The PDK used here is IHP SG13G2 with a modified .lib file: the timing, capacitance and power values were changed, while the .lef, .gds and wire RC files are unchanged. All results below are for the modified .lib, and differ from what the original PDK gives.

`src/rtl/muldiv_pkg.sv`:
```
// Shared types and sizing for the iterative multiply/divide unit.
package muldiv_pkg;

  localparam int unsigned XLEN  = 32;
  localparam int unsigned ITER  = XLEN;
  localparam int unsigned CNT_W = $clog2(ITER);

  typedef enum logic [1:0] {
    OP_MULT  = 2'd0,
    OP_MULTU = 2'd1,
    OP_DIV   = 2'd2,
    OP_DIVU  = 2'd3
  } op_t;

  typedef enum logic [1:0] {
    ST_IDLE = 2'd0,
    ST_CALC = 2'd1,
    ST_FIX  = 2'd2
  } state_t;

  function automatic logic op_is_div(input op_t op);
    return (op == OP_DIV) || (op == OP_DIVU);
  endfunction

  function automatic logic op_is_signed(input op_t op);
    return (op == OP_MULT) || (op == OP_DIV);
  endfunction

endpackage

```
`src/rtl/muldiv_step.sv`:
```
// One radix-2 iteration: shift-add multiply or restoring shift-subtract divide.
module muldiv_step
  import muldiv_pkg::*;
(
  input  logic                div_mode,
  input  logic [2*XLEN-1:0]   acc,
  input  logic [XLEN-1:0]     operand,
  output logic [2*XLEN-1:0]   acc_next
);

  logic [XLEN:0]   sum;
  logic [XLEN:0]   rem_sh;
  logic [XLEN-1:0] diff;
  logic            fits;

  always_comb begin
    sum    = {1'b0, acc[2*XLEN-1:XLEN]} + (acc[0] ? {1'b0, operand} : '0);
    // Shifted partial remainder can reach 33 bits before the trial subtract.
    rem_sh = acc[2*XLEN-1:XLEN-1];
    fits   = rem_sh >= {1'b0, operand};
    diff   = rem_sh[XLEN-1:0] - operand;
    if (div_mode) begin
      if (fits) acc_next = {diff, acc[XLEN-2:0], 1'b1};
      else      acc_next = {rem_sh[XLEN-1:0], acc[XLEN-2:0], 1'b0};
    end else begin
      acc_next = {sum, acc[XLEN-1:1]};
    end
  end

endmodule

```
`src/rtl/muldiv_unit.sv`:
```
// Iterative MULT/MULTU/DIV/DIVU unit with architectural HI/LO registers.
module muldiv_unit
  import muldiv_pkg::*;
(
  input  logic            i_clk,
  input  logic            i_rst,
  input  logic            i_con_Start,
  input  logic [1:0]      i_con_Op,
  input  logic [XLEN-1:0] i_data_A,
  input  logic [XLEN-1:0] i_data_B,
  input  logic            i_con_Flush,
  input  logic            i_con_WrHi,
  input  logic            i_con_WrLo,
  input  logic [XLEN-1:0] i_data_Wr,
  output logic            o_con_Busy,
  output logic            o_con_Done,
  output logic [XLEN-1:0] o_data_Hi,
  output logic [XLEN-1:0] o_data_Lo
);

  state_t             state_q, state_nxt;
  logic [CNT_W-1:0]   cnt_q;
  op_t                op_q;
  logic [2*XLEN-1:0]  acc_q, acc_step;
  logic [XLEN-1:0]    operand_q, orig_a_q;
  logic               neg_q, neg_rem_q, div_zero_q;
  logic [XLEN-1:0]    hi_q, lo_q;
  logic               busy_q, done_q;

  logic               load, step_en, commit, mt_en, busy_nxt, done_nxt;

  op_t                op_in;
  logic               sgn, a_neg, b_neg;
  logic [XLEN-1:0]    mag_a, mag_b;
  logic [2*XLEN-1:0]  prod;
  logic [XLEN-1:0]    fix_hi, fix_lo;

  // State register
  always_ff @(posedge i_clk) begin
    if (i_rst) state_q <= ST_IDLE;
    else       state_q <= state_nxt;
  end

  // Next-state logic
  always_comb begin
    state_nxt = state_q;
    case (state_q)
      ST_IDLE: if (i_con_Start && !i_con_Flush) state_nxt = ST_CALC;
      ST_CALC: begin
        if (i_con_Flush)                        state_nxt = ST_IDLE;
        else if (cnt_q == CNT_W'(ITER - 1))     state_nxt = ST_FIX;
      end
      ST_FIX:  state_nxt = ST_IDLE;
      default: state_nxt = ST_IDLE;
    endcase
  end

  // Control decode
  always_comb begin
    load     = 1'b0;
    step_en  = 1'b0;
    commit   = 1'b0;
    mt_en    = 1'b0;
    case (state_q)
      ST_IDLE: begin
        mt_en = 1'b1;
        load  = i_con_Start && !i_con_Flush;
      end
      ST_CALC: step_en = !i_con_Flush;
      ST_FIX:  commit  = !i_con_Flush;
      default: ;
    endcase
    busy_nxt = (state_nxt != ST_IDLE);
    done_nxt = commit;
  end

  // Operand magnitudes and result signs captured at launch
  always_comb begin
    op_in = op_t'(i_con_Op);
    sgn   = op_is_signed(op_in);
    a_neg = sgn && i_data_A[XLEN-1];
    b_neg = sgn && i_data_B[XLEN-1];
    mag_a = a_neg ? XLEN'(-i_data_A) : i_data_A;
    mag_b = b_neg ? XLEN'(-i_data_B) : i_data_B;
  end

  muldiv_step u_step (
    .div_mode (op_is_div(op_q)),
    .acc      (acc_q),
    .operand  (operand_q),
    .acc_next (acc_step)
  );

  // Sign correction and divide-by-zero override applied at FIX
  always_comb begin
    prod = neg_q ? (2*XLEN)'(-acc_q) : acc_q;
    if (!op_is_div(op_q)) begin
      fix_hi = prod[2*XLEN-1:XLEN];
      fix_lo = prod[XLEN-1:0];
    end else if (div_zero_q) begin
      fix_hi = orig_a_q;
      fix_lo = '1;
    end else begin
      fix_hi = neg_rem_q ? XLEN'(-acc_q[2*XLEN-1:XLEN]) : acc_q[2*XLEN-1:XLEN];
      fix_lo = neg_q     ? XLEN'(-acc_q[XLEN-1:0])      : acc_q[XLEN-1:0];
    end
  end

  // Datapath and HI/LO registers
  always_ff @(posedge i_clk) begin
    if (i_rst) begin
      cnt_q      <= '0;
      op_q       <= OP_MULT;
      acc_q      <= '0;
      operand_q  <= '0;
      orig_a_q   <= '0;
      neg_q      <= 1'b0;
      neg_rem_q  <= 1'b0;
      div_zero_q <= 1'b0;
      hi_q       <= '0;
      lo_q       <= '0;
      busy_q     <= 1'b0;
      done_q     <= 1'b0;
    end else begin
      busy_q <= busy_nxt;
      done_q <= done_nxt;
      if (load) begin
        op_q       <= op_in;
        cnt_q      <= '0;
        orig_a_q   <= i_data_A;
        neg_q      <= a_neg ^ b_neg;
        neg_rem_q  <= a_neg;
        div_zero_q <= (i_data_B == '0);
        if (op_is_div(op_in)) begin
          acc_q     <= {{XLEN{1'b0}}, mag_a};
          operand_q <= mag_b;
        end else begin
          acc_q     <= {{XLEN{1'b0}}, mag_b};
          operand_q <= mag_a;
        end
      end else if (step_en) begin
        acc_q <= acc_step;
        cnt_q <= cnt_q + CNT_W'(1);
      end
      if (mt_en && i_con_WrHi) hi_q <= i_data_Wr;
      if (mt_en && i_con_WrLo) lo_q <= i_data_Wr;
      if (commit) begin
        hi_q <= fix_hi;
        lo_q <= fix_lo;
      end
    end
  end

  assign o_con_Busy = busy_q;
  assign o_con_Done = done_q;
  assign o_data_Hi  = hi_q;
  assign o_data_Lo  = lo_q;

endmodule

```
`config.mk`:
```
export PLATFORM = ihp-sg13g2
export DESIGN_NAME = muldiv_unit
export DESIGN_NICKNAME = d
export VERILOG_FILES = /design/src/rtl/muldiv_pkg.sv /design/src/rtl/muldiv_step.sv /design/src/rtl/muldiv_unit.sv
export SDC_FILE = /design/constraint.sdc
export NUM_CORES = 1
export LEC_CHECK = 0
export BUFFER_PORTS_ARGS = -buffer_cell sg13g2_buf_2
export CORE_MARGIN = 22
export CORE_UTILIZATION = 30
export CTS_BUF_LIST = sg13g2_buf_4 sg13g2_buf_8
export CTS_CLUSTER_SIZE = 4
export DETAILED_ROUTE_END_ITERATION = 16
export HOLD_SLACK_MARGIN = 0.1
export LIB_FILES = /design/modified/sg13g2_stdcell_typ_1p20V_25C.lib
export SYNTH_ARGS = -nofsm -noshare
export SYNTH_HDL_FRONTEND = slang
export SYNTH_SLANG_ARGS = --single-unit
```
`constraint.sdc`:
```
create_clock -name i_clk -period 3.1 [get_ports i_clk]
set_clock_uncertainty 0.2 [all_clocks]
set_input_delay 0.31 -clock i_clk [delete_from_list [all_inputs] [get_ports i_clk]]
set_output_delay 0.31 -clock i_clk [all_outputs]
set_load 0.03 [all_outputs]
```
`ihp-sg13g2_excerpts/config.mk`:
```
# Excerpt of ihp-sg13g2/config.mk
# A value set with ?= is a default, which the design's own settings replace.
export DONT_USE_CELLS += \
sg13g2_lgcp_1 \
sg13g2_sighold \
sg13g2_slgcp_1 \
sg13g2_dfrbp_2
export CORE_MARGIN ?= 17.5
export PLACE_DENSITY ?= 0.65
export MIN_ROUTING_LAYER    ?= Metal2
export MAX_ROUTING_LAYER    ?= Metal5
```
`ihp-sg13g2_excerpts/tech.lef`:
```
# Excerpt of ihp-sg13g2/lef/sg13g2_tech.lef
LAYER Metal2
  TYPE ROUTING ;
  DIRECTION VERTICAL ;
  PITCH 0.48 ;
  WIDTH 0.20 ;
END Metal2
LAYER Metal3
  TYPE ROUTING ;
  DIRECTION HORIZONTAL ;
  PITCH 0.42 ;
  WIDTH 0.20 ;
END Metal3
LAYER Metal4
  TYPE ROUTING ;
  DIRECTION VERTICAL ;
  PITCH 0.48 ;
  WIDTH 0.20 ;
END Metal4
LAYER Metal5
  TYPE ROUTING ;
  DIRECTION HORIZONTAL ;
  PITCH 0.42 ;
  WIDTH 0.20 ;
END Metal5
# Excerpt of ihp-sg13g2/lef/sg13g2_stdcell.lef
SITE CoreSite
  CLASS CORE ;
  SIZE 0.48 BY 3.78 ;
END CoreSite
```
`ihp-sg13g2_excerpts/setRC.tcl`:
```
# Excerpt of ihp-sg13g2/setRC.tcl
# Resistance in kohm and capacitance in pF, per um of wire. Final timing uses extracted values instead.
set_layer_rc -layer Metal2 -resistance 2.53519E-03 -capacitance 1.69121E-04
set_layer_rc -layer Metal3 -resistance 1.54329E-03 -capacitance 1.82832E-04
set_layer_rc -layer Metal4 -resistance 6.31424E-04 -capacitance 1.66454E-04
set_layer_rc -layer Metal5 -resistance 6.84051E-04 -capacitance 8.57431E-05
set_wire_rc -signal -resistance 2.07259E-03 -capacitance 1.73072E-04
set_wire_rc -clock -resistance 2.48603E-03 -capacitance 1.44812E-04
```
`ihp-sg13g2_excerpts/modified/cells.lib`:
```
/* Modified .lib (not the original IHP SG13G2 values) */
/* An excerpt, not the whole library; the values are the modified ones that the flow read. It holds,
   for a selection of cell families, the type with the most total area after synthesis of the first
   run. It also covers part of the worst setup path after synthesis of the first run. Delay tables
   are given for some arcs of that path, cut to the rows and columns near its slews and loads. Where
   several tables fit an arc's edges, the slowest sets its delay; tables that set no delay on this
   path are left out. The other tables are samples, cut to their first index points. Everything else
   is left out. */
/* /design/modified/sg13g2_stdcell_typ_1p20V_25C.lib (modified) */
library (sg13g2_stdcell_typ_1p20V_25C) {
  delay_model : table_lookup;
  capacitive_load_unit (1,pf);
  leakage_power_unit : "1pW";
  time_unit : "1ns";
  voltage_unit : "1V";
  input_threshold_pct_fall : 50;
  input_threshold_pct_rise : 50;
  nom_voltage : 1.2;
  output_threshold_pct_fall : 50;
  output_threshold_pct_rise : 50;
  slew_lower_threshold_pct_fall : 20;
  slew_lower_threshold_pct_rise : 20;
  slew_upper_threshold_pct_fall : 80;
  slew_upper_threshold_pct_rise : 80;
  power_lut_template (POWER_7x7ds1) {
    variable_1 : input_transition_time;
    variable_2 : total_output_net_capacitance;
  }
  lu_table_template (TIMING_DELAY_7x7ds1) {
    variable_1 : input_net_transition;
    variable_2 : total_output_net_capacitance;
  }
  power_lut_template (passive_POWER_7x1ds1) {
    variable_1 : input_transition_time;
  }
  cell (sg13g2_a21oi_1) {
    area : 9.072;
    cell_leakage_power : 123.635;
    pin (Y) {
      direction : "output";
      function : "!((A1*A2)+B1)";
      max_capacitance : 0.3;
    }
    pin (A1) {
      direction : "input";
      capacitance : 0.00427977;
      rise_capacitance : 0.00424001;
      fall_capacitance : 0.00431953;
    }
    pin (A2) {
      direction : "input";
      capacitance : 0.00433028;
      rise_capacitance : 0.00439606;
      fall_capacitance : 0.00426449;
    }
    pin (B1) {
      direction : "input";
      capacitance : 0.00408717;
      rise_capacitance : 0.0041873;
      fall_capacitance : 0.00398706;
    }
  }
  cell (sg13g2_a22oi_1) {
    area : 10.8486;
    pin (Y) {
      direction : "output";
      function : "!((A1*A2)+(B1*B2))";
      max_capacitance : 0.3;
      timing () {
        related_pin : "B1";
        timing_sense : negative_unate;
        timing_type : combinational;
        when : "(A1 * !A2)";
        cell_fall (TIMING_DELAY_7x7ds1) {
          index_1 ("0.0966, 0.174, 0.3294");
          index_2 ("0.001, 0.0234");
          values ( \
            "0.0787394, 0.205428", \
            "0.097707, 0.243641", \
            "0.123363, 0.306257" \
          );
        }
      }
    }
    pin (A1) {
      direction : "input";
      capacitance : 0.00440713;
      rise_capacitance : 0.00437441;
      fall_capacitance : 0.00443984;
    }
    pin (A2) {
      direction : "input";
      capacitance : 0.00439588;
      rise_capacitance : 0.00446883;
      fall_capacitance : 0.00432295;
    }
    pin (B1) {
      direction : "input";
      capacitance : 0.00431378;
      rise_capacitance : 0.00450857;
      fall_capacitance : 0.00411899;
    }
    pin (B2) {
      direction : "input";
      capacitance : 0.00428185;
      rise_capacitance : 0.00437188;
      fall_capacitance : 0.00419184;
    }
  }
  cell (sg13g2_and2_1) {
    area : 9.072;
    cell_leakage_power : 149.995;
    pin (X) {
      direction : "output";
      function : "(A*B)";
      max_capacitance : 0.3;
      timing () {
        related_pin : "A";
        timing_sense : positive_unate;
        timing_type : combinational;
        cell_rise (TIMING_DELAY_7x7ds1) {
          index_1 ("0.0186, 0.0966, 0.174");
          index_2 ("0.001, 0.0234, 0.039");
          values ( \
            "0.0510491, 0.104013, 0.137664", \
            "0.0758351, 0.129549, 0.163141", \
            "0.0921005, 0.14645, 0.180217" \
          );
        }
      }
    }
    pin (A) {
      direction : "input";
      capacitance : 0.00322905;
      rise_capacitance : 0.00323135;
      fall_capacitance : 0.00322674;
    }
    pin (B) {
      direction : "input";
      capacitance : 0.00322087;
      rise_capacitance : 0.00328866;
      fall_capacitance : 0.00315308;
    }
  }
  cell (sg13g2_buf_1) {
    area : 7.2576;
    cell_leakage_power : 130.174;
    pin (X) {
      direction : "output";
      function : "A";
      max_capacitance : 0.3;
    }
    pin (A) {
      direction : "input";
      capacitance : 0.00298767;
      rise_capacitance : 0.0030264;
      fall_capacitance : 0.00294895;
    }
  }
  cell (sg13g2_buf_8) {
    area : 23.5872;
    pin (X) {
      direction : "output";
      function : "A";
      max_capacitance : 2.4;
      timing () {
        related_pin : "A";
        timing_sense : positive_unate;
        timing_type : combinational;
        cell_rise (TIMING_DELAY_7x7ds1) {
          index_1 ("0.0186, 0.0966, 0.174, 0.3294");
          index_2 ("0.001, 0.1872");
          values ( \
            "0.0486072, 0.111979", \
            "0.0815003, 0.145895", \
            "0.1029, 0.169003", \
            "0.133844, 0.20383" \
          );
        }
      }
    }
    pin (A) {
      direction : "input";
      capacitance : 0.0113068;
      rise_capacitance : 0.0114957;
      fall_capacitance : 0.011118;
    }
  }
  cell (sg13g2_dfrbpq_1) {
    area : 48.9888;
    cell_leakage_power : 1000.61;
    pin (Q) {
      direction : "output";
      function : "IQ";
      max_capacitance : 0.3;
      timing () {
        related_pin : "CLK";
        timing_sense : non_unate;
        timing_type : rising_edge;
        cell_rise (TIMING_DELAY_7x7ds1) {
          index_1 ("0.0186, 0.0966");
          index_2 ("0.001, 0.0234");
          values ( \
            "0.12505, 0.177245", \
            "0.155106, 0.207762" \
          );
        }
      }
    }
    pin (CLK) {
      direction : "input";
      capacitance : 0.00276968;
      rise_capacitance : 0.00296935;
      fall_capacitance : 0.00253673;
      internal_power () {
        rise_power (passive_POWER_7x1ds1) {
          index_1 ("0.0186, 0.0966, 0.174");
          values ( \
            "0.0177853, 0.0171634, 0.0172059" \
          );
        }
      }
    }
    pin (D) {
      direction : "input";
      capacitance : 0.00141962;
      rise_capacitance : 0.00140953;
      fall_capacitance : 0.00142972;
    }
    pin (RESET_B) {
      direction : "input";
      capacitance : 0.00508666;
      rise_capacitance : 0.00509659;
      fall_capacitance : 0.00507838;
    }
    ff (IQ,IQN) {
      clear : "RESET_B'";
      clocked_on : "CLK";
      next_state : "D";
    }
  }
  cell (sg13g2_inv_1) {
    area : 5.4432;
    cell_leakage_power : 78.754;
    pin (Y) {
      direction : "output";
      function : "!(A)";
      max_capacitance : 0.3;
    }
    pin (A) {
      direction : "input";
      capacitance : 0.0031542;
      rise_capacitance : 0.00321112;
      fall_capacitance : 0.00309728;
    }
  }
  cell (sg13g2_inv_4) {
    area : 10.8864;
    pin (Y) {
      direction : "output";
      function : "!(A)";
      max_capacitance : 1.2;
      timing () {
        related_pin : "A";
        timing_sense : negative_unate;
        timing_type : combinational;
        cell_fall (TIMING_DELAY_7x7ds1) {
          index_1 ("0.0186, 0.0966, 0.174");
          index_2 ("0.001, 0.0936, 0.156");
          values ( \
            "0.0113852, 0.05048, 0.0748601", \
            "0.0223862, 0.0823739, 0.108896", \
            "0.0279537, 0.106139, 0.137457" \
          );
        }
      }
    }
    pin (A) {
      direction : "input";
      capacitance : 0.0123432;
      rise_capacitance : 0.0125645;
      fall_capacitance : 0.0121218;
    }
  }
  cell (sg13g2_mux2_1) {
    area : 18.144;
    cell_leakage_power : 381.825;
    pin (X) {
      direction : "output";
      function : "(!S*A0)+(S*A1)";
      max_capacitance : 0.3;
      timing () {
        related_pin : "A0";
        timing_sense : positive_unate;
        timing_type : combinational;
        cell_rise (TIMING_DELAY_7x7ds1) {
          index_1 ("0.0186, 0.0966, 0.174");
          index_2 ("0.001, 0.0234");
          values ( \
            "0.0917597, 0.173782", \
            "0.133007, 0.215416", \
            "0.161076, 0.244522" \
          );
        }
      }
    }
    pin (A0) {
      direction : "input";
      capacitance : 0.00336447;
      rise_capacitance : 0.00341584;
      fall_capacitance : 0.00331308;
    }
    pin (A1) {
      direction : "input";
      capacitance : 0.00349038;
      rise_capacitance : 0.00354155;
      fall_capacitance : 0.00343921;
    }
    pin (S) {
      direction : "input";
      capacitance : 0.00611088;
      rise_capacitance : 0.00616687;
      fall_capacitance : 0.00605488;
    }
  }
  cell (sg13g2_nand2_1) {
    area : 7.2576;
    cell_leakage_power : 116.994;
    pin (Y) {
      direction : "output";
      function : "!(A*B)";
      max_capacitance : 0.3;
      timing () {
        related_pin : "A";
        timing_sense : negative_unate;
        timing_type : combinational;
        cell_fall (TIMING_DELAY_7x7ds1) {
          index_1 ("0.0186, 0.0966");
          index_2 ("0.001, 0.0234");
          values ( \
            "0.022009, 0.0906237", \
            "0.0386398, 0.120887" \
          );
        }
      }
      internal_power () {
        related_pin : "B";
        rise_power (POWER_7x7ds1) {
          index_1 ("0.0186, 0.0966, 0.174");
          index_2 ("0.001, 0.0234, 0.039");
          values ( \
            "0.00255114, 0.0027441, 0.00271182", \
            "0.00235163, 0.00256606, 0.00257286", \
            "0.00250378, 0.00248541, 0.00253394" \
          );
        }
      }
    }
    pin (A) {
      direction : "input";
      capacitance : 0.00328996;
      rise_capacitance : 0.00333751;
      fall_capacitance : 0.00324241;
    }
    pin (B) {
      direction : "input";
      capacitance : 0.00339506;
      rise_capacitance : 0.00352947;
      fall_capacitance : 0.00326063;
    }
  }
  cell (sg13g2_nor2_1) {
    area : 7.2576;
    cell_leakage_power : 136.824;
    pin (Y) {
      direction : "output";
      function : "!(A+B)";
      max_capacitance : 0.3;
      timing () {
        related_pin : "A";
        timing_sense : negative_unate;
        timing_type : combinational;
        cell_rise (TIMING_DELAY_7x7ds1) {
          index_1 ("0.0186, 0.0966");
          index_2 ("0.001, 0.0234");
          values ( \
            "0.030622, 0.126229", \
            "0.0478957, 0.148949" \
          );
        }
      }
    }
    pin (A) {
      direction : "input";
      capacitance : 0.00386166;
      rise_capacitance : 0.00382547;
      fall_capacitance : 0.00389786;
    }
    pin (B) {
      direction : "input";
      capacitance : 0.00370721;
      rise_capacitance : 0.00380082;
      fall_capacitance : 0.00361358;
    }
  }
  cell (sg13g2_o21ai_1) {
    area : 9.072;
    cell_leakage_power : 202.624;
    pin (Y) {
      direction : "output";
      function : "!((A1+A2)*B1)";
      max_capacitance : 0.3;
      timing () {
        related_pin : "A1";
        timing_sense : negative_unate;
        timing_type : combinational;
        cell_fall (TIMING_DELAY_7x7ds1) {
          index_1 ("0.174, 0.3294");
          index_2 ("0.001, 0.0234, 0.039");
          values ( \
            "0.0683134, 0.156786, 0.20828", \
            "0.0847172, 0.193457, 0.250763" \
          );
        }
      }
      internal_power () {
        related_pin : "B1";
        rise_power (POWER_7x7ds1) {
          index_1 ("0.0186, 0.0966, 0.174");
          index_2 ("0.001, 0.0234");
          values ( \
            "0.00193328, 0.00251954", \
            "0.0017582, 0.0022501", \
            "0.00192746, 0.00208497" \
          );
        }
      }
    }
    pin (A1) {
      direction : "input";
      capacitance : 0.00364127;
      rise_capacitance : 0.00374131;
      fall_capacitance : 0.00354123;
    }
    pin (A2) {
      direction : "input";
      capacitance : 0.00360785;
      rise_capacitance : 0.00380974;
      fall_capacitance : 0.00340595;
    }
    pin (B1) {
      direction : "input";
      capacitance : 0.0034664;
      rise_capacitance : 0.00356359;
      fall_capacitance : 0.00336921;
    }
  }
  cell (sg13g2_or2_1) {
    area : 9.072;
    cell_leakage_power : 134.427;
    pin (X) {
      direction : "output";
      function : "(A+B)";
      max_capacitance : 0.3;
    }
    pin (A) {
      direction : "input";
      capacitance : 0.00340687;
      rise_capacitance : 0.00339383;
      fall_capacitance : 0.0034199;
    }
    pin (B) {
      direction : "input";
      capacitance : 0.00317003;
      rise_capacitance : 0.00324156;
      fall_capacitance : 0.00309847;
    }
  }
  cell (sg13g2_or3_1) {
    area : 12.7008;
    pin (X) {
      direction : "output";
      function : "(A+B+C)";
      max_capacitance : 0.3;
      timing () {
        related_pin : "B";
        timing_sense : positive_unate;
        timing_type : combinational;
        cell_rise (TIMING_DELAY_7x7ds1) {
          index_1 ("0.0966, 0.174, 0.3294");
          index_2 ("0.001, 0.0234");
          values ( \
            "0.0736168, 0.122772", \
            "0.092364, 0.142454", \
            "0.119616, 0.171409" \
          );
        }
      }
    }
    pin (A) {
      direction : "input";
      capacitance : 0.00358004;
      rise_capacitance : 0.00359464;
      fall_capacitance : 0.00356545;
    }
    pin (B) {
      direction : "input";
      capacitance : 0.00348813;
      rise_capacitance : 0.00353884;
      fall_capacitance : 0.00343741;
    }
    pin (C) {
      direction : "input";
      capacitance : 0.00331625;
      rise_capacitance : 0.00344916;
      fall_capacitance : 0.00318336;
    }
  }
  cell (sg13g2_tiehi) {
    area : 7.2576;
    cell_leakage_power : 91.7444;
    pin (L_HI) {
      direction : "output";
      function : "1";
    }
  }
  cell (sg13g2_xnor2_1) {
    area : 14.5152;
    cell_leakage_power : 247.354;
    pin (Y) {
      direction : "output";
      function : "!(A^B)";
      max_capacitance : 0.3;
      timing () {
        related_pin : "B";
        timing_sense : positive_unate;
        timing_type : combinational;
        when : "A";
        cell_fall (TIMING_DELAY_7x7ds1) {
          index_1 ("0.0186, 0.0966");
          index_2 ("0.001, 0.0234, 0.039");
          values ( \
            "0.0848891, 0.192564, 0.267638", \
            "0.12267, 0.233193, 0.308526" \
          );
        }
      }
    }
    pin (A) {
      direction : "input";
      capacitance : 0.00573423;
      rise_capacitance : 0.00576808;
      fall_capacitance : 0.00570037;
    }
    pin (B) {
      direction : "input";
      capacitance : 0.00519008;
      rise_capacitance : 0.0052118;
      fall_capacitance : 0.00516835;
    }
  }
}
```
The following results are with the modified .lib, not the original.
**Use of the excerpt's cells after synthesis of the first run**

Instances and area:

| cell type | count | area of all instances (µm²) |
|---|---|---|
| dfrbpq_1 | 205 | 10,042.7 |
| nand2_1 | 469 | 3,403.8 |
| o21ai_1 | 335 | 3,039.1 |
| xnor2_1 | 201 | 2,917.6 |
| a21oi_1 | 248 | 2,249.9 |
| nor2_1 | 264 | 1,916.0 |
| buf_1 | 254 | 1,843.4 |
| inv_1 | 112 | 609.6 |
| a22oi_1 | 56 | 607.5 |
| and2_1 | 37 | 335.7 |
| or2_1 | 35 | 317.5 |
| mux2_1 | 15 | 272.2 |
| or3_1 | 16 | 203.2 |
| buf_8 | 4 | 94.3 |
| inv_4 | 1 | 10.9 |
| tiehi | 1 | 7.3 |
| other types (24) | 502 | 5,733.5 |
| all cells | 2,755 | 33,604.2 |

**Slew, load and delay along the worst setup path after synthesis of the first run**

No wires, ideal clock.

- Path kind: flip-flop to flip-flop
- Clock arrival at the launching flip-flop: 0.0000 ns

Arc by arc:

| cell type | arc | transitions | input transition (ns) | fanout | load (pF) | arc delay (ns) | arrival at the output (ns) |
|---|---|---|---|---|---|---|---|
| dfrbpq_1 | CLK->Q | rise->rise | 0.0000 | 2 | 0.0144 | 0.1491 | 0.1491 |
| buf_8 | A->X | rise->rise | 0.0549 | 10 | 0.0518 | 0.0814 | 0.2304 |
| inv_4 | A->Y | rise->fall | 0.0351 | 5 | 0.0221 | 0.0236 | 0.2540 |
| a221oi_1 | B1->Y | fall->rise | 0.0180 | 1 | 0.0045 | 0.1533 | 0.4073 |
| a22oi_1 | B1->Y | rise->fall | 0.1530 | 3 | 0.0083 | 0.1386 | 0.5459 |
| nand3b_1 | A_N->Y | fall->fall | 0.1061 | 2 | 0.0083 | 0.1130 | 0.6589 |
| a21o_2 | A2->X | fall->fall | 0.0704 | 3 | 0.0118 | 0.2000 | 0.8589 |
| a221oi_1 | B2->Y | fall->rise | 0.0532 | 2 | 0.0068 | 0.2080 | 1.0669 |
| or3_1 | B->X | rise->rise | 0.1869 | 1 | 0.0115 | 0.1182 | 1.1851 |
| buf_8 | A->X | rise->rise | 0.0444 | 6 | 0.0290 | 0.0690 | 1.2541 |
| a21oi_2 | A2->Y | rise->fall | 0.0252 | 2 | 0.0069 | 0.0675 | 1.3216 |
| or2_1 | B->X | fall->fall | 0.0939 | 2 | 0.0081 | 0.1005 | 1.4221 |
| a221oi_1 | A2->Y | fall->rise | 0.0320 | 3 | 0.0149 | 0.2996 | 1.7216 |
| o21ai_1 | A1->Y | rise->fall | 0.3050 | 1 | 0.0047 | 0.0995 | 1.8211 |
| buf_4 | A->X | fall->fall | 0.0620 | 7 | 0.0291 | 0.0895 | 1.9106 |
| a22oi_1 | B1->Y | fall->rise | 0.0331 | 2 | 0.0166 | 0.1881 | 2.0987 |
| buf_8 | A->X | rise->rise | 0.2140 | 10 | 0.0534 | 0.1298 | 2.2285 |
| nand2_1 | A->Y | rise->fall | 0.0414 | 1 | 0.0052 | 0.0404 | 2.2689 |
| xnor2_1 | B->Y | fall->fall | 0.0353 | 1 | 0.0039 | 0.1071 | 2.3760 |
| a21o_1 | A2->X | fall->fall | 0.0685 | 1 | 0.0014 | 0.1474 | 2.5233 |

- Data arrival time: 2.5233 ns
- Data required time: 2.8034 ns
- Setup slack: 0.2801 ns

The following results are with the modified .lib, not the original.
==> metrics.txt, run 1 <==
final antenna-violating net count 0; most frequent cells in the layout nand2_1, o21ai_1, buf_1; starting density of the core 0.3020; Metal3 routed WL 51.28 mm; routability cong. 0.5724; largest net degree at the start of global routing 9; Max clock buf depth 3; path type of the worst setup path input pin to register; Syn. warnings 1; Syn Inst Count 2755; RR Endpoint acc_q[61]$_SDFFE_PP0P_; final WL 103.2 mm; ys flop type dfrbpq_1; Psw 1976 uW; ratio of cells with drive above 1 in the final layout 0.08195; Area Growth Syn to Fin 21.13%; most frequent CP cell nand2_1; max-fanout violation count 0; wire length on Metal4 4.826 mm; crit-path cells dlygate4sd3_1 > buf_2 > or4_1 > nor4_1 > nand4_1 > nor4_1 > nand2_1 > nor3_1 > nand2_1 > nor3_2 > nand2_1 > nor2_1 > a22oi_1 > inv_1 > a21oi_1 > a221oi_1; Worst Hold Launch orig_a_q[29]$_SDFFE_PP0P_; IO Pins 170; Routed Metal2 length 46.45 mm; Worst R2R Start acc_q[33]$_SDFFE_PP0P_; post-synthesis register bit count 205; Critical Path Slowest Stage Cell a221oi_1; Sequential Power Share 0.577; DPL Wire Length 84.24 mm; Yosys cell types 40; Worst setup SP type input pin; Layout Utilization 0.3658; first-pass GRT wire length 151.0 mm; Compound-Gate Fraction of Synth Area 0.2095; power per standard cell area 260.3 mW/mm^2; DR vias 20620; proportion of power drawn by the clock network 0.274; FILL cells 7369; post-synthesis xor/xnor area fraction 0.1184; WL/cell 30.53 um; reg2reg setup slack 140 ps; run status complete, no violations; gr ovfl total 0; r2r worst-path depth 17; Worst-path clk slew 20 ps; Tap Count 0; Max-Slew Margin vs Limit 0.7869; Tightest Pin Transition 534.4 ps; initial antenna violation count 0; largest cells by area after synthesis dfrbpq_1, nand2_1, o21ai_1; sequential cell area fraction in the yosys report 0.2989; post-synthesis mux area share 0.008099; Via density 6.102; largest area contributor in the netlist dfrbpq_1; minimum clock period 2990 ps; core area 0.1113 sq mm; Critical path origin i_data_A[1]; commonest non-fill, non-tap cell in the layout nand2_1; max-slew violation count 0; CP Capture Type register; depth of the CTS H-tree 3; CP Data Required Time 3010 ps; maximum vdd drop 17.30 mV; n_diodes 0; Pint 8613 uW; DIE AREA 0.1434 sq mm; DR iter-0 viols 1351; main combinational cell family by area after synthesis simple AND/OR/NAND/NOR gates; Avg Cell Area, Syn 12.20 sq um; die height 378.7 um; PortBufs 169; clk sinks 205; Final setup viols 0; min-delay worst type register to register; Yosys top cell area share 0.2989; Nets 3480; crit path DAT 2900 ps; hold depth 2; final worst-path cycle share 0.9645; die width 378.7 um; clock latency at the later pin of the worst-skew pair 290 ps; switch share 0.1865; placement row count 88; GR Util All Layers 0.09156; FMAX 0.3344 GHz; combinational share of power 0.150; Hold WS 99.99 ps; post-synthesis simple-gate area fraction 0.2761; Max-Cap Viols 0; leakage 7.154 uW; Worst Hold Path EP orig_a_q[29]$_SDFFE_PP0P_; delay of the slowest critical-path stage 360 ps; top sig layer Metal5; Fin. Hold Viols 0; DRT Pass-1 Iters 5; vias in the first global route 20530; CP Max Fanout 6; CTS buffer count 61; clock root cell buf_8; CTS tree done; Synth Cell Area 0.03361 sq mm; DRC viols 0
[flip-flops by register name (all words and copies together) (netlist names)]
register    flops
acc_q          64
o_data_Hi      32
o_data_Lo      32
operand_q      32
orig_a_q       32
cnt_q           5
state_q         2
div_zero_q      1
neg_q           1
neg_rem_q       1
o_con_Busy      1
o_con_Done      1
op_q            1
[repair_timing]
action                                  CTS  global route
hold endpoints to repair                 96             0
pin swaps                                 1            23
endpoints found under the setup margin    1            46
hold buffers                            147             0
setup buffers                             1            17
gates resized for setup                   0            14
[routing by layer]
metal	up-vias	track usage
Metal3	667	0.1670
Metal2	9570	0.1992
Metal1	10360	-
Metal5	-	0.001091
Metal4	30	0.001503
[how the worst max path moves through the flow]
stage,end,slack [ps],depth (start not counted)
floorplan,acc_q[55]$_SDFFE_PP0P_,280,19
global placement,acc_q[31]$_SDFFE_PP0P_,-90,16
detailed placement,acc_q[31]$_SDFFE_PP0P_,-110,16
CTS,acc_q[49]$_SDFFE_PP0P_,10,19
global route,acc_q[62]$_SDFFE_PP0P_,-10,17
finish,acc_q[31]$_SDFFE_PP0P_,110,16
[per-stage QoR]
step	instance area, sq um	instances	power (uW)	setup slack (ps)	setup TNS [ps]
final	40710	3380	10600	109.9	0
after global routing	40710	3380	10860	-10.50	-19.63
after CTS	40510	3363	10540	10.45	0
after detailed placement	36560	3148	7532	-109.9	-110.1
after global placement	36560	3148	7527	-90.78	-90.78
after floorplan	35090	2959	7113	280.1	0
[synth_stat cells (24+ instances only)]
master and n:
nand2b_1 74, inv_1 112, nand2_1 469, xnor2_1 201
or2_1 35, buf_1 254, a221oi_1 59, o21ai_1 335
nor2_1 264, xor2_1 73, dfrbpq_1 205, a21oi_1 248
nor2b_1 30, and2_1 37, nand3_1 42, buf_2 24
nor4_1 26, nor3_1 76, a22oi_1 56
[power groups by stage]
stage	clock, uW	sequential, uW	combinational [uW]
finish	2900	6110	1590
CTS	2900	6110	1540
global placement	0	6150	1380
global route	3040	6120	1700
floorplan	0	6140	973
detailed placement	0	6150	1380
[kinds of logic (layout without fill, tap and decap cells)]
logic type	after synthesis	after routing
mux	15	15
compound gates	720	720
simple gates	1132	1132
buf+inv	408	829
flops	205	205
xor+xnor	274	274
other cells	1	205
[critical path, delay by kind of cell]
family | cells | cell delay (ps)
buffers and inverters | 3 | 470
and+or+nand+nor | 10 | 1500
AOI/OAI and AO/OA | 3 | 630
[layout make-up]
cell class	count	area (sq um)	area share
timing repair buffer	648	6390	0.1570
tie	205	1488	0.03655
inverter	114	627.8	0.01542
clock inverter	2	12.70	0.0003120
clock buffer	65	1533	0.03766
sequential	205	10050	0.2468
multi-input combinational	2141	20610	0.5063
(Power assumes the default switching activity.)
==> run 2, diff against run 1 <==
Settings changed: RECOVER_POWER set to 100.
The following results are with the modified .lib, not the original.
==> run 2 against run 1 <==
Compared with the run above: sequential power is essentially flat; setup slack lost 29 ps; maximum frequency shrank 0.97%; global-route usage is the same; largest cell class unchanged; power shrank 0.12%; sequential share of layout area grew 0.078 points.
==> metrics.txt, run 2 (synthesis results as in run 1) <==
run status complete, no violations; Critical path origin i_data_A[1]; final worst-path cycle share 0.9740; CP Capture Type register; max FFs per register 64; Final setup viols 0; die height 378.7 um; Hold WS 101.9 ps; Most flops, register acc_q; vias in the first global route 20530; PortBufs 169; DIE AREA 0.1434 sq mm; placed cell areas 0.03656 sq mm; first-pass GRT wire length 151.0 mm; FMAX 0.3312 GHz; Via density 6.112; Worst setup SP type input pin; Area Growth Syn to Fin 20.75%; FILL cells 7411; clk sinks 205; Worst R2R Start acc_q[33]$_SDFFE_PP0P_; IO Pins 170; most frequent CP cell nand2_1; max-fanout violation count 0; Max clock buf depth 3; n_diodes 0; Nets 3480; Power, Total 10580 uW; DRT Pass-1 Iters 5; GR Util All Layers 0.09156; placement row count 88; Worst Hold Launch o_data_Lo[31]$_SDFFE_PP0P_; ratio of cells with drive above 1 in the final layout 0.06095; initial antenna violation count 0; minimum clock period 3019 ps; crit-path cells dlygate4sd3_1 > buf_2 > or4_1 > nor4_1 > nand4_1 > nor4_1 > nand2_1 > nor3_1 > nand2_1 > nor3_2 > nand2_1 > nor2_1 > a22oi_1 > inv_1 > a21oi_1 > a221oi_1; clock root cell buf_8; largest net degree at the start of global routing 9; Fin. Hold Viols 0; min-delay worst type register to register; setup TNS 0 ps; die width 378.7 um; final antenna-violating net count 0; max-slew violation count 0; routability cong. 0.5724; CP Data Required Time 3010 ps; clock latency at the later pin of the worst-skew pair 290 ps; commonest non-fill, non-tap cell in the layout nand2_1; CP Max Fanout 6; Layout Utilization 0.3646; CTS buffer count 61; DR vias 20660; DRC viols 0; depth of the CTS H-tree 3; power per standard cell area 260.8 mW/mm^2; Critical Path Slowest Stage Cell a221oi_1; WL/cell 30.49 um; CP Buf/Inv Count 3; path type of the worst setup path input pin to register; most frequent cells in the layout nand2_1, buf_1, o21ai_1; Max-Cap Viols 0; DPL Wire Length 84.24 mm; Tightest Pin Transition 549.3 ps; leakage 7.153 uW; CTS tree done; gr ovfl total 0; Worst-path clk slew 20 ps; final WL 103.0 mm; crit path DAT 2930 ps; Tap Count 0; post-layout instance area 0.04058 sq mm; delay of the slowest critical-path stage 360 ps; DR iter-0 viols 1277; starting density of the core 0.3020; Max-Slew Margin vs Limit 0.7809; core area 0.1113 sq mm; Top Family by Delay on Critical Path simple AND/OR/NAND/NOR gates; maximum vdd drop 17.41 mV
-- run 2: cell types whose count changed in the layout (fill, tap and decap cells not counted) --
cell	before	now
buf_2	183	112
buf_1	315	386
-- run 2: power by group --
group | internal [uW] | switching [uW]
clock network | 1890 | 1010
logic | 689 | 883
registers | 6020 | 87.5
-- run 2: worst paths after layout --
| check | end | slack, ps | cells after the start |
|---|---|---|---|
| setup / recovery | acc_q[31]$_SDFFE_PP0P_ | 80 | 16 |
| hold reg to reg | o_data_Lo[31]$_SDFFE_PP0P_ | 100 | 2 |
| setup reg to reg | acc_q[61]$_SDFFE_PP0P_ | 150 | 17 |
| hold / removal | o_data_Lo[31]$_SDFFE_PP0P_ | 100 | 2 |
-- run 2: final cells by class --
class / count / area (sq um) / area share
clock buffers: 65 / 1533 / 0.03778
clock inverters: 2 / 12.70 / 0.0003130
inverters: 114 / 627.8 / 0.01547
multi-input cells: 2141 / 20610 / 0.5079
flip-flops and latches: 205 / 10050 / 0.2476
tie cells: 205 / 1488 / 0.03666
repair buffers: 648 / 6261 / 0.1543
-- run 2: timing repair --
action,4_1_cts,5_1_grt
hold buffers,147,0
gates cloned,0,0
setup buffers,1,17
resized for setup,0,14
pin swaps,1,23
setup endpoints to repair,1,46
endpoints found under the hold margin,96,0
-- run 2: worst register-to-register path, stage delays in order, from the launching register on --
cell and delay (ps):
dfrbpq_1 190, buf_1 160, a22oi_1 140, or3_1 160, a221oi_1 250, o21ai_1 120
a21o_1 200, a21oi_2 140, buf_1 140, a21oi_1 170, a221oi_1 320, o21ai_1 90
buf_4 80, nor3_1 110, nor4_2 70, xnor2_1 120, a22oi_1 120, o21ai_1 50
-- run 2: through the flow --
stage	setup slack, ps	std cells
after floorplan	280.1	2959
after global placement	-90.78	3148
after detailed placement	-109.9	3148
after CTS	10.45	3363
after global routing	-10.50	3380
final	80.60	3380
-- run 2: layer usage --
layer   wire length [um]  track usage  vias to the layer above
Metal1                 -            -                    10360
Metal2             46360       0.1992                     9598
Metal3             51370       0.1670                      674
Metal4              4788     0.001503                       33
Metal5               529     0.001091                        -
==> run 3, diff against run 2 <==
Settings changed: ABC_AREA set to 1, CORE_UTILIZATION 30 to 40.
The following results are with the modified .lib, not the original.
==> run 3 against run 2 <==
Compared with the run above: synthesized cell count is 6.1% higher; clock power barely moved; routed wire length grew 0.72%; synthesized area shrank 3.7%; clock-buffer cell count is the same; via count is 3.1% higher; first-iteration DRC count up 21%; critical endpoint is now operand_q[29]$_SDFFE_PP0P_; combinational power about the same; final area fell by 2.8%; global-route usage increased by 3.1 points; non-clock buffer count down 67; power increased by 0.87%.
==> metrics.txt, run 3 <==
run status complete, no violations; DR vias 21290; IO Pins 170; min-delay worst type register to register; delay of the slowest critical-path stage 330 ps; routability cong. 0.5427; Psw 2074 uW; Yosys top cell area share 0.3105; sequential cell area fraction in the yosys report 0.3105; Syn Inst Count 2923; first-pass GRT wire length 148.6 mm; Synth Cell Area 0.03235 sq mm; clk sinks 205; minimum clock period 2982 ps; initial antenna violation count 0; Max-Cap Viols 0; DPL Wire Length 84.80 mm; count leader, synth nand2_1; final worst-path cycle share 0.9620; CP Buf/Inv Count 12; DR iter-0 viols 1550; CP Max Fanout 2; DRT Pass-1 Iters 5; largest cells by area after synthesis dfrbpq_1, nand2_1, o21ai_1; die width 328.4 um; n_diodes 0; Metal4 usage 0.004965; Max clock buf depth 3; Nets 3669; multi-input logic area 0.01849 sq mm; Syn. warnings 1; final WL 103.8 mm; GR peak layer Metal2; largest net degree at the start of global routing 9; final antenna-violating net count 0; CTS buffer count 61; Worst setup SP type input pin; ys flop type dfrbpq_1; most frequent cells in the layout nand2_1, inv_1, o21ai_1; Max-Slew Margin vs Limit 0.7944; GR Util All Layers 0.1224; Fin. Hold Viols 0; Yosys cell types 31; Critical Path Slowest Stage Cell dlygate4sd3_1; GRT Metal3 Usage 0.1982; Power, Total 10680 uW; starting density of the core 0.4016; r2r worst-path depth 41; depth of the CTS H-tree 3; largest area contributor in the netlist dfrbpq_1; Tap Count 0; FILL cells 5162; die height 328.4 um; Area Growth Syn to Fin 21.90%; most frequent CP cell inv_1; placement row count 75; post-synthesis register bit count 205; post-route non-filler standard cell count 3569; CP Data Required Time 3100 ps; DIE AREA 0.1078 sq mm; Worst-path clk slew 20 ps; Placed Instances 3335; Final setup viols 0; maximum vdd drop 7.172 mV; power per standard cell area 270.8 mW/mm^2; CTS tree done; switch share 0.1942; clock latency at the later pin of the worst-skew pair 300 ps; hold depth 2; proportion of power drawn by the clock network 0.272; CP Capture Type register; vias in the first global route 20090; Most flops, register acc_q; path type of the worst setup path input pin to register; RSZ-0062 raised after global routing yes; Sequential Power Share 0.578; Reg area 0.01005 sq mm; crit path DAT 2980 ps; core area 0.08056 sq mm; Via density 5.966; Tightest Pin Transition 515.6 ps; max-slew violation count 0; max-fanout violation count 0; clock root cell buf_8; commonest non-fill, non-tap cell in the layout nand2_1; FMAX 0.3353 GHz; WL/cell 29.08 um; gr ovfl total 0; max FFs per register 64; Top Family by Delay on Critical Path simple AND/OR/NAND/NOR gates; Avg Cell Area, Syn 11.07 sq um; PortBufs 169; Pint 8599 uW; ratio of cells with drive above 1 in the final layout 0.06781; combinational share of power 0.150; leakage 4.202 uW; DRC viols 0; Metal2 Resource Use GR 0.2947; most instantiated cells after synthesis nand2_1, inv_1, o21ai_1; Levels on crit path 37
run 3: changes by cell type after synthesis, moves of 33 or more:
cell / change
a21oi_1: -71
or2_1: -33
buf_1: -59
xor2_1: -40
xnor2_1: -141
inv_1: +328
nand3_1: +223
nand2_1: +61
o21ai_1: +55
a22oi_1: -51
run 3: final timing paths:
kind,from,to,slack (ps)
worst max register to register,acc_q[0]$_SDFFE_PP0P_,o_data_Hi[8]$_SDFFE_PP0P_,130
worst min register to register,orig_a_q[9]$_SDFFE_PP0P_,orig_a_q[9]$_SDFFE_PP0P_,90
worst min-delay path,orig_a_q[9]$_SDFFE_PP0P_,orig_a_q[9]$_SDFFE_PP0P_,90
worst max-delay path,i_data_A[2],operand_q[29]$_SDFFE_PP0P_,120
run 3: through the flow:
stage | worst slack [ps] | cell area (sq um) | hold slack [ps] | TNS, ps | util
after floorplan | 386.8 | 33830 | 23.29 | 0 | -
after global placement | 33.06 | 35640 | 31.16 | 0 | 0.4424
after detailed placement | 12.07 | 35640 | 33.09 | 0 | 0.4424
after CTS | 1.920 | 38870 | 100.7 | 0 | 0.4825
after global routing | -94.61 | 39430 | 105.9 | -826.9 | 0.4895
final | 117.9 | 39430 | 87.12 | 0 | 0.4895
run 3: worst register-to-register path, delay by kind of cell, from the launching register on:
family / cells / stage delay, ps
AOI/OAI and AO/OA: 2 / 180
buffers and inverters: 3 / 100
DFF: 1 / 160
and+or+nand+nor: 36 / 2260
run 3: layer usage:
| metal | routed length, um | vias up |
|---|---|---|
| Metal4 | 7419 | 28 |
| Metal1 | - | 10630 |
| Metal5 | 623 | - |
| Metal3 | 45900 | 893 |
| Metal2 | 49840 | 9746 |
run 3: kinds of logic (layout without fill, tap and decap cells):
logic type / after synthesis / after routing / synth area share
AO/OA/AOI/OAI: 654 / 654 / 0.1948
XOR/XNOR: 93 / 93 / 0.04173
buffers and inverters: 648 / 1090 / 0.1219
flip-flops: 205 / 205 / 0.3105
other: 1 / 205 / 0.0002244
AND/OR/NAND/NOR: 1322 / 1322 / 0.3309
run 3: area by class of cell:
type / instances / share of cell area
Multi-Input combinational cell: 2069 / 0.4688
Timing Repair Buffer: 581 / 0.1382
Clock inverter: 2 / 0.0003221
Clock buffer: 65 / 0.03888
Inverter: 442 / 0.06129
Tie cell: 205 / 0.03773
Sequential cell: 205 / 0.2548
run 3: power groups by stage:
stage	logic [uW]	registers, uW	clock network, uW
4_1_cts	1550	6170	2900
3_3_place_gp	1440	6210	0
5_1_grt	1730	6180	3020
2_1_floorplan	942	6230	0
3_5_place_dp	1450	6210	0
6_report	1600	6180	2900
run 3: timing repair:
item / CTS / global route
setup buffers: 0 / 64
gates resized for setup: 0 / 46
hold endpoints to repair: 94 / 0
hold buffers: 103 / 0
setup endpoints to repair: 0 / 78
